<file path="src/rtl/keypad_operand_entry.sv">
// keypad_operand_entry: 4x4 hex keypad scanner with debounce and 16-bit operand accumulator (accumulator built only when KEYPAD_ACCUM_EN is defined)
module keypad_operand_entry #(
  parameter int SCAN_DIV = 50000,
  parameter int DEBOUNCE_SCANS = 4
) (
  input  logic        clk,
  input  logic        rst,
  input  logic [3:0]  row,
  input  logic        clear,
  output logic [3:0]  col,
  output logic [3:0]  key_code,
  output logic        key_valid,
  output logic        key_held,
  output logic [15:0] operand
);
  localparam int CW = $clog2(SCAN_DIV);
  localparam int DW = $clog2(DEBOUNCE_SCANS + 1);
  localparam logic [CW-1:0] CNT_MAX = CW'(SCAN_DIV - 1);
  localparam logic [DW-1:0] DB_N = DW'(DEBOUNCE_SCANS);
  localparam logic [63:0] KEY_MAP = 64'hDEF0_C987_B654_A321;
  typedef enum logic [1:0] {SCAN, DEBOUNCE, HELD} state_t;
  state_t state;
  logic [CW-1:0] cnt;
  logic [DW-1:0] dcnt, dnext;
  logic [1:0] ci, lr, low_row;
  logic [3:0] code;
  logic sample, any_low, match, accept, adv;
  assign sample = cnt == CNT_MAX;
  assign any_low = row != 4'hF;
  assign low_row = !row[0] ? 2'd0 : !row[1] ? 2'd1 : !row[2] ? 2'd2 : 2'd3;
  assign match = any_low && low_row == lr;
  assign dnext = dcnt + 1'b1;
  assign accept = sample && any_low && (state == SCAN ? DEBOUNCE_SCANS == 1 : state == DEBOUNCE && match && dnext == DB_N);
  assign adv = sample && (state == SCAN ? !any_low : state == DEBOUNCE ? !match : !any_low && dnext == DB_N);
  assign code = KEY_MAP[{low_row, ci, 2'b00} +: 4];
  // Column dwell, scan/debounce/hold sequencing and registered key outputs
  always_ff @(posedge clk)
    if (rst) begin
      state <= SCAN;
      cnt <= '0;
      dcnt <= '0;
      ci <= '0;
      lr <= '0;
      col <= 4'b1110;
      key_code <= '0;
      key_valid <= 1'b0;
      key_held <= 1'b0;
    end else begin
      cnt <= sample ? '0 : cnt + 1'b1;
      key_valid <= accept;
      if (adv) begin
        ci <= ci + 2'd1;
        col <= ~(4'b0001 << (ci + 2'd1));
      end
      if (accept) begin
        state <= HELD;
        dcnt <= '0;
        lr <= low_row;
        key_code <= code;
        key_held <= 1'b1;
      end else if (sample)
        case (state)
          SCAN: if (any_low) begin
            state <= DEBOUNCE;
            lr <= low_row;
            dcnt <= DW'(1);
          end
          DEBOUNCE: if (match) dcnt <= dnext;
          else begin
            state <= SCAN;
            dcnt <= '0;
          end
          default: if (any_low) dcnt <= '0;
          else if (dnext == DB_N) begin
            state <= SCAN;
            dcnt <= '0;
            key_held <= 1'b0;
          end else dcnt <= dnext;
        endcase
    end
`ifdef KEYPAD_ACCUM_EN
  // Shift accepted digits in from the right; clear wins over a coincident key
  always_ff @(posedge clk)
    if (rst) operand <= '0;
    else if (clear) operand <= '0;
    else if (accept) operand <= {operand[11:0], code};
`else
  logic unused_clear;
  assign unused_clear = clear;
  assign operand = '0;
`endif
endmodule

</file>
<file path="config.mk">
export PLATFORM = ihp-sg13g2
export DESIGN_NAME = keypad_operand_entry
export DESIGN_NICKNAME = d
export VERILOG_FILES = /design/src/rtl/keypad_operand_entry.sv
export SDC_FILE = /design/constraint.sdc
export NUM_CORES = 1
export LEC_CHECK = 0
export ABC_AREA = 1
export BUFFER_PORTS_ARGS = -buffer_cell sg13g2_buf_4
export CORE_MARGIN = 35
export CORE_UTILIZATION = 62
export CTS_BUF_LIST = sg13g2_buf_2 sg13g2_buf_4 sg13g2_buf_8
export CTS_CLUSTER_DIAMETER = 100
export CTS_CLUSTER_SIZE = 4
export DETAILED_ROUTE_END_ITERATION = 16
export HOLD_SLACK_MARGIN = 0.06
export PLACE_DENSITY = 0.95
export SYNTH_ARGS = -nofsm -noshare
export SYNTH_HDL_FRONTEND = slang
export SYNTH_SLANG_ARGS = --single-unit
</file>
<file path="constraint.sdc">
create_clock -name clk -period 4 [get_ports clk]
set_input_delay 0.8 -clock clk [delete_from_list [all_inputs] [get_ports clk]]
set_output_delay 0.8 -clock clk [all_outputs]
set_load 0.02 [all_outputs]
</file>
==> results of run 1 <==
-- sequential cells by signal, summed over array words and instances, names as in the netlist --
name,count
key_held,1
cnt,16
state,2
key_code,4
col,4
dcnt,3
lr,2
ci,2
key_valid,1
-- final cells by class --
class                      count  area share [%]
sequential                    35           43.01
clock buffer                   9           3.277
timing repair buffer          17           5.826
multi-input combinational    146           32.95
inverter                      36           4.961
tie                           51           9.285
clock inverter                 5          0.6827
-- logic make-up after synthesis --
logic type      count (synthesis)  share of synthesized area [%]
compound gates                 34                          9.419
buf+inv                        54                          9.742
xor+xnor                        4                          1.722
simple gates                  108                          27.83
flops                          35                          50.86
other cells                     2                         0.4306
-- cell usage in the layout, fill, tap and decap left out, drive strengths merged --
master / n
tiehi: 35
and2: 1
inv: 41
nor3: 21
o21ai: 17
nand4: 2
nand2: 32
nand2b: 1
buf: 26
a21oi: 15
nor2: 32
a221oi: 1
tielo: 16
a21o: 1
dfrbpq: 35
and3: 1
nor4: 4
xor2: 1
nor2b: 7
xnor2: 3
nand3: 7
-- worst max-delay path: cells and delay by family --
family	cells	cell delay, ns
AO/OA/AOI/OAI	2	0.38
buffers and inverters	4	0.22
XOR/XNOR	1	0.18
AND/OR/NAND/NOR	6	0.54
-- per-stage QoR --
step / setup WS (ns) / instances / instance area (µm²)
after global routing: 1.830 / 299 / 3986
after floorplan: 2.110 / 286 / 3727
after global placement: 1.863 / 285 / 3828
final: 1.986 / 299 / 3986
after detailed placement: 1.779 / 285 / 3828
after CTS: 1.996 / 299 / 3986
-- power by group through the flow --
stage / logic, W / clock network, W / registers, W
final: 0.0000252 / 0.000167 / 0.000471
after global routing: 0.0000290 / 0.000188 / 0.000471
after CTS: 0.0000234 / 0.000173 / 0.000471
after detailed placement: 0.0000233 / 0 / 0.000477
after global placement: 0.0000228 / 0 / 0.000477
after floorplan: 0.0000211 / 0 / 0.000477
-- worst paths after layout --
path,from,endpoint,slack [ns],cells past startpoint
worst min-delay path,cnt[0],cnt[0],0.29,1
worst max-delay path,row[1],key_code[2],1.99,13
worst max register to register,cnt[0],cnt[15],2.47,9
worst min register to register,cnt[0],cnt[0],0.29,1
-- layer usage --
metal / track usage (%) / routed length [µm]
Metal2: 9.651 / 2873
Metal3: 6.552 / 2600
Metal4: 0 / 156
Metal5: 0 / 14
==> flow_summary.toml, run 1 <==
[sta]
finalClockSkew_ns = 0.004887
hold_slack_ns = 0.2945
hold_viol = 0
tightest_slew_ns = 0.3391
drv_fanout = 0
max_freq_mhz = 496.6
fin_crit_ns = 2.014
maxSlewHeadroom_pct = 86.47
setup_viol_count_final = 0
slew_violations = 0
finalCritPeriodShare_pct = 50.34
setup_tns_ns = 0
rsz0062_at_grt = "no"

[worst_setup_path]
cp_cell_sequence = "buf_4 -> inv_1 -> o21ai_1 -> xor2_1 -> nand2_1 -> nor2b_1 -> inv_1 -> nor2_2 -> nand2_2 -> nor2_2 -> inv_2 -> nor3_1 -> a21o_1"
crit_path_end_kind = "flip-flop"
cp.required_ns = 4.10
cp_slowest_stage_delay_ns = 0.28
worstSetupStartpointType = "input pin"
cp_slowest_cell = "o21ai_1"
timing.critical_path.fanout_max = 6
critical_path_class = "in2reg"
critPathArrivalTime_ns = 2.12

[routing]
drt-total-wl_mm = 5.644
vias_per_cell = 5.090
first_pass_iters = 4
antenna_left = 0
drc = 0
initialDrtViolationCount = 88
vias = 1522
routedWlPerCell_um = 18.88

[power_and_ir_drop]
clkPwrFrac_pct = 25.1
power.share.sequential_pct = 71.1
swShare_pct = 15.26
power-per-cell-area_nw_per_um2 = 166.4
peakVddDrop_uv = 1949
p_leak_nw = 82.33
internal_power_w = 0.0005620
p_total_w = 0.0006633
p_switching_w = 0.0001012
power_frac_comb_pct = 3.8

[outcome]
status = "finished clean"

[place]
io_buffers = 15
dp_hpwl_mm = 4.585
gp_congestion = 0.5057

[grt]
gr-total-overflow = 0
antenna_found_initial = 0
grt_pass1_wl_mm = 9.064
grt_max_degree = 9
track_usage_pct = 3.971
grt_pass1_vias = 1539

[synthesis]
synthTopCellsByArea = "dfrbpq_1 (51%), nor2_1 (6.5%), nand2_1 (6.0%)"
yosys_register_bits = 35
ys_seq_area_share_pct = 50.86
yosysWarnings = 1
synth_cell_types = 26
syn_area_um2 = 3371
synthTopCellsByCount = "dfrbpq_1 (35), inv_1 (35), nor2_1 (30)"
synthFlopType = "dfrbpq_1"
synth_top_area_cell = "dfrbpq_1"
postSynthCellCount = 237
post-synth-top-area-fraction_pct = 50.86
avgSynthCellArea_um2 = 14.22

[die]
fp-row-count = 18
ioPinCount = 33
core_area_um2 = 4997
die_h_um = 143.7
taps = 0
die_area_um2 = 20660
die_x_um = 143.7
start_util_pct = 67.47

[clocking]
cts_buffer_depth = 2
clock-sinks = 35
cts-resized-gates = 0
cts_tree = "built"
ctsHoldBuffers = 0
htree_levels = 3
clk_latency_ns = 0.22
cts_root_buf = "buf_4"
numCtsBuffers = 9
clkSlewWorstSetupHoldPaths_ns = 0.04
cts_setup_buffers = 0

[cells_and_area]
area_growth_syn_to_layout_pct = 18.25
regArea_um2 = 1715
drive_gt1_share_pct = 12.37
multi_input_area_um2 = 1314
final_net_count = 303
post-route-util_pct = 79.77
antenna_cells = 0
n_fill_cell = 217

[hold_path]
min_path_type = "reg2reg"

[job]
cap_violations = 0
Power figures use the tool's default switching activity.
==> inputs of run 2 (changes only) <==
CORE_ASPECT_RATIO = 0.6   (was default)
CORE_UTILIZATION = 52   (was 62)
PLACE_DENSITY = 0.89   (was 0.95)
clock period = 1.7 ns   (was 4 ns; I/O delays follow)
==> run 2 against run 1 <==
Register-to-register slack worse by 2.3 ns. Clock power rose by 140%. Sequential power grew 140%. Die area increased by 11%. Cell count rose by 1.3%. Critical path depth shrank 4. Via count is 2.6% higher. Global-route usage is 0.29 points lower.
==> flow_summary.toml, run 2 (synthesis gave the netlist of run 1 again) <==
[outcome]
status = "finished clean"

[sta]
hold_slack_ns = 0.2858
hold_viol = 0
maxSlewHeadroom_pct = 91.42
setup_tns_ns = 0
finalClockSkew_ns = 0.006175
slew_violations = 0
setup_viol_count_final = 0
tightest_slew_ns = 0.2151
drv_fanout = 0
rsz0062_at_grt = "no"
finalCritPeriodShare_pct = 89.11
fin_crit_ns = 1.515
max_freq_mhz = 660.1

[routing]
wl_metal3_mm = 2.964
vias = 1561
vias_per_cell = 5.152
first_pass_iters = 4
initialDrtViolationCount = 85
wl_metal2_mm = 3.123
drc = 0
top_layer = "Metal4"
wl_metal4_um = 101
antenna_left = 0
routedWlPerCell_um = 20.43
drt-total-wl_mm = 6.189

[power_and_ir_drop]
clkPwrFrac_pct = 25.1
power_frac_comb_pct = 3.9
peakVddDrop_uv = 5742
p_switching_w = 0.0002393
p_leak_nw = 132.2
power.share.sequential_pct = 71.0
swShare_pct = 15.31
internal_power_w = 0.001323
power-per-cell-area_nw_per_um2 = 389.1

[worst_setup_path]
worstSetupStartpointType = "flip-flop"
cp.required_ns = 1.80
worst_r2r_endpoint = "cnt[15]"
critPathArrivalTime_ns = 1.61
rrSetupSlack_ns = 0.19
timing.critical_path.fanout_max = 4
critical_path_class = "reg2reg"
r2r_cells = 9
crit_path_end_kind = "flip-flop"
r2r-start = "cnt[0]"

[cells_and_area]
area_growth_syn_to_layout_pct = 19.11
drive_gt1_share_pct = 12.21
antenna_cells = 0
most-common-layout-cells = "inv_1 (40), dfrbpq_1 (35), tiehi (35)"
regMostFlops = "cnt"
final_net_count = 307
largest_reg_flops = 16
final_common_cell = "inv_1"
top_regs = "cnt x16, col x4, key_code x4"

[die]
die_area_um2 = 23030
core_area_um2 = 5879
die_h_um = 132.4
start_util_pct = 57.35
die_x_um = 173.9
ioPinCount = 33
taps = 0
fp-row-count = 15

[grt]
grt_pass1_wl_mm = 9.640
gr-total-overflow = 0
grt_max_degree = 9
track_usage_pct = 3.684
antenna_found_initial = 0
grt_pass1_vias = 1614

[place]
dp_hpwl_mm = 5.268
gp_congestion = 0.4912
io_buffers = 15

[clocking]
cts_setup_buffers = 0
cts_tree = "built"
cts_root_buf = "buf_4"
clkSlewWorstSetupHoldPaths_ns = 0.04
clock-sinks = 35
cts_buffer_depth = 2
htree_levels = 3
clk_latency_ns = 0.22
ctsHoldBuffers = 0
cts-resized-gates = 0
numCtsBuffers = 9

[hold_path]
min_path_type = "reg2reg"
holdCritStartpoint = "cnt[0]"
hold_end = "cnt[0]"
min_path_cells = 1

[job]
cap_violations = 0
-- run 2: changes by cell type in the layout (fill, tap and decap cells not counted) --
cell,delta
buf_1,+4
-- run 2: metal layers --
metal / track usage, % / up-vias
Metal3: 6.598 / 30
Metal1: - / 851
Metal2: 8.305 / 680
Metal4: 0 / 0
Metal5: 0 / -
-- run 2: area by class of cell --
class,instances,area [µm²]
Tie cell,51,370.1
Sequential cell,35,1715
Clock buffer,9,130.6
Inverter,36,197.8
Clock inverter,5,27.22
Fill cell,293,1863
Multi-Input combinational cell,146,1314
Timing Repair Buffer,21,261.3
-- run 2: through the flow --
stage | util, % | instance area [µm²] | setup slack (ns) | power (W) | std cells
after floorplan | - | 3727 | 0.2702 | 0.001171 | 286
after global placement | 65.62 | 3857 | 0.1497 | 0.001176 | 289
after detailed placement | 65.62 | 3857 | 0.08783 | 0.001178 | 289
after CTS | 68.30 | 4015 | 0.1813 | 0.001568 | 303
after global routing | 68.30 | 4015 | 0.03324 | 0.001613 | 303
final | 68.30 | 4015 | 0.1851 | 0.001562 | 303
-- run 2: power groups by stage --
stage	clock (W)	combinational, W	sequential [W]
CTS	0.000403	0.0000567	0.00111
global route	0.000436	0.0000690	0.00111
finish	0.000393	0.0000608	0.00111
global placement	0	0.0000545	0.00112
detailed placement	0	0.0000565	0.00112
floorplan	0	0.0000497	0.00112
-- run 2: how the worst max path moves through the flow --
| stage | from | endpoint | cells after the start |
|---|---|---|---|
| after CTS | cnt[0] | cnt[15] | 9 |
| after floorplan | row[1] | key_code[2] | 12 |
| after global routing | cnt[0] | cnt[15] | 9 |
| final | cnt[0] | cnt[15] | 9 |
| after detailed placement | row[0] | key_code[2] | 13 |
| after global placement | row[0] | dcnt[0] | 13 |
-- run 2: critical path: stages, from the launching register on --
cell,delay (ns)
dfrbpq_1,0.20
nand2_2,0.07
nor3_2,0.09
nand4_1,0.21
nor3_2,0.18
nand4_1,0.21
nor3_2,0.19
nand2_2,0.10
nand2b_2,0.04
nor2b_2,0.09
==> inputs of run 3 (changes only) <==
==> constraint.sdc (replaced) <==
create_clock -name clk -period 1.7 [get_ports clk]
set_input_delay 0.17 -clock clk [delete_from_list [all_inputs] [get_ports clk]]
set_output_delay 0.17 -clock clk [all_outputs]
set_load 0.02 [all_outputs]
==> run 3 against run 2 <==
Clock power is essentially flat. First-iteration DRC count shrank 15%. Clock skew is essentially flat. Count of clock-buffer cells in the layout is the same. Wire length shrank 0.76%. Via count shrank 2.9%. Sequential power is essentially flat. Utilization shrank 0.12 points. Final area shrank 0.18%. Fmax grew 0.75%. Critical path type unchanged. Critical endpoint unchanged.
==> flow_summary.toml, run 3 (synthesis gave the netlist of run 1 again) <==
[cells_and_area]
regMostFlops = "cnt"
antenna_cells = 0
most-common-layout-cells = "inv_1 (40), dfrbpq_1 (35), tiehi (35)"
n_fill_cell = 308
drive_gt1_share_pct = 12.25
top_regs = "cnt x16, col x4, key_code x4"
final_net_count = 306
area_growth_syn_to_layout_pct = 18.89
largest_reg_flops = 16
final_common_cell = "inv_1"

[sta]
slew_violations = 0
setup_viol_count_final = 0
finalCritPeriodShare_pct = 88.44
finalClockSkew_ns = 0.006302
max_freq_mhz = 665.1
hold_viol = 0
drv_fanout = 0
fin_crit_ns = 1.504
setup_tns_ns = 0
tightest_slew_ns = 0.2406
maxSlewHeadroom_pct = 90.41
rsz0062_at_grt = "no"

[worst_setup_path]
rrSetupSlack_ns = 0.20
critPathArrivalTime_ns = 1.60
worstSetupStartpointType = "flip-flop"
critical_path_class = "reg2reg"
r2r_cells = 9
cp.required_ns = 1.80
r2r-start = "cnt[0]"
worst_r2r_endpoint = "cnt[15]"
crit_path_end_kind = "flip-flop"
timing.critical_path.fanout_max = 4

[routing]
initialDrtViolationCount = 72
antenna_left = 0
vias = 1515
drc = 0
vias_per_cell = 5.017
drt-total-wl_mm = 6.142
first_pass_iters = 4
routedWlPerCell_um = 20.34

[power_and_ir_drop]
peakVddDrop_uv = 4173
p_switching_w = 0.0002421
swShare_pct = 15.47
power-per-cell-area_nw_per_um2 = 390.5
power.share.sequential_pct = 70.9
internal_power_w = 0.001323
clkPwrFrac_pct = 25.3
p_leak_nw = 130.9
power_frac_comb_pct = 3.9
p_total_w = 0.001565

[die]
die_h_um = 132.4
die_area_um2 = 23030
ioPinCount = 33
core_area_um2 = 5879
fp-row-count = 15
start_util_pct = 57.35
die_x_um = 173.9
taps = 0

[clocking]
ctsHoldBuffers = 0
clk_latency_ns = 0.22
htree_levels = 3
cts_setup_buffers = 0
numCtsBuffers = 9
clkSlewWorstSetupHoldPaths_ns = 0.04
clock-sinks = 35
cts_root_buf = "buf_4"
cts_tree = "built"
cts-resized-gates = 0
cts_buffer_depth = 2

[grt]
grt_pass1_vias = 1527
track_usage_pct = 3.622
antenna_found_initial = 0
gr-total-overflow = 0
grt_max_degree = 9
grt_pass1_wl_mm = 9.388

[hold_path]
min_path_cells = 2
holdCritStartpoint = "rst"
min_path_type = "in2reg"
hold_end = "cnt[3]"

[outcome]
status = "finished clean"

[place]
gp_congestion = 0.4910
dp_hpwl_mm = 5.133
io_buffers = 15

[job]
cap_violations = 0
[run 3: metal layers]
metal	track usage (%)	vias up	wire, µm
Metal2	8.060	633	3041
Metal5	0	-	44
Metal1	-	850	-
Metal3	6.569	30	2934
Metal4	0	2	123
[run 3: final cells by class]
| class | instances | area, µm² | share of cell area, % |
|---|---|---|---|
| clock buffers | 9 | 130.6 | 3.259 |
| clock inverters | 5 | 27.22 | 0.6790 |
| inverters | 36 | 197.8 | 4.934 |
| multi-input cells | 146 | 1314 | 32.77 |
| flip-flops and latches | 35 | 1715 | 42.78 |
| tie cells | 51 | 370.1 | 9.235 |
| repair buffers | 20 | 254.0 | 6.338 |
[run 3: per-stage QoR]
step	area [µm²]	util, %	instances	hold slack, ns	setup WS [ns]
floorplan	3727	-	286	0.2579	0.3828
global placement	3850	65.49	288	0.2692	0.2427
finish	4008	68.18	302	0.1163	0.1964
global route	4008	68.18	302	0.1063	0.08780
CTS	4008	68.18	302	0.1118	0.2070
detailed placement	3850	65.49	288	0.2733	0.1812
[run 3: power by group through the flow]
stage	clock network (W)	registers [W]	logic [W]
floorplan	0	0.00112	0.0000497
global placement	0	0.00112	0.0000542
detailed placement	0	0.00112	0.0000558
CTS	0.000408	0.00111	0.0000559
global route	0.000447	0.00111	0.0000685
finish	0.000396	0.00111	0.0000606
[run 3: worst max-delay path, stage by stage (launching register included)]
cell	delay [ns]
dfrbpq_1	0.20
nand2_2	0.07
nor3_2	0.09
nand4_1	0.23
nor3_2	0.18
nand4_1	0.20
nor3_2	0.19
nand2_2	0.09
nand2b_2	0.03
nor2b_2	0.09
[run 3: worst max-delay path by stage]
stage                       from      end  slack, ns  cells past startpoint
final                     cnt[0]  cnt[15]       0.20                      9
after global routing      cnt[1]  cnt[15]       0.09                      9
after CTS                 cnt[0]  cnt[15]       0.21                      9
after detailed placement  row[0]  dcnt[0]       0.18                     13
after global placement    row[0]  dcnt[0]       0.24                     13
after floorplan           cnt[0]  cnt[15]       0.38                      9
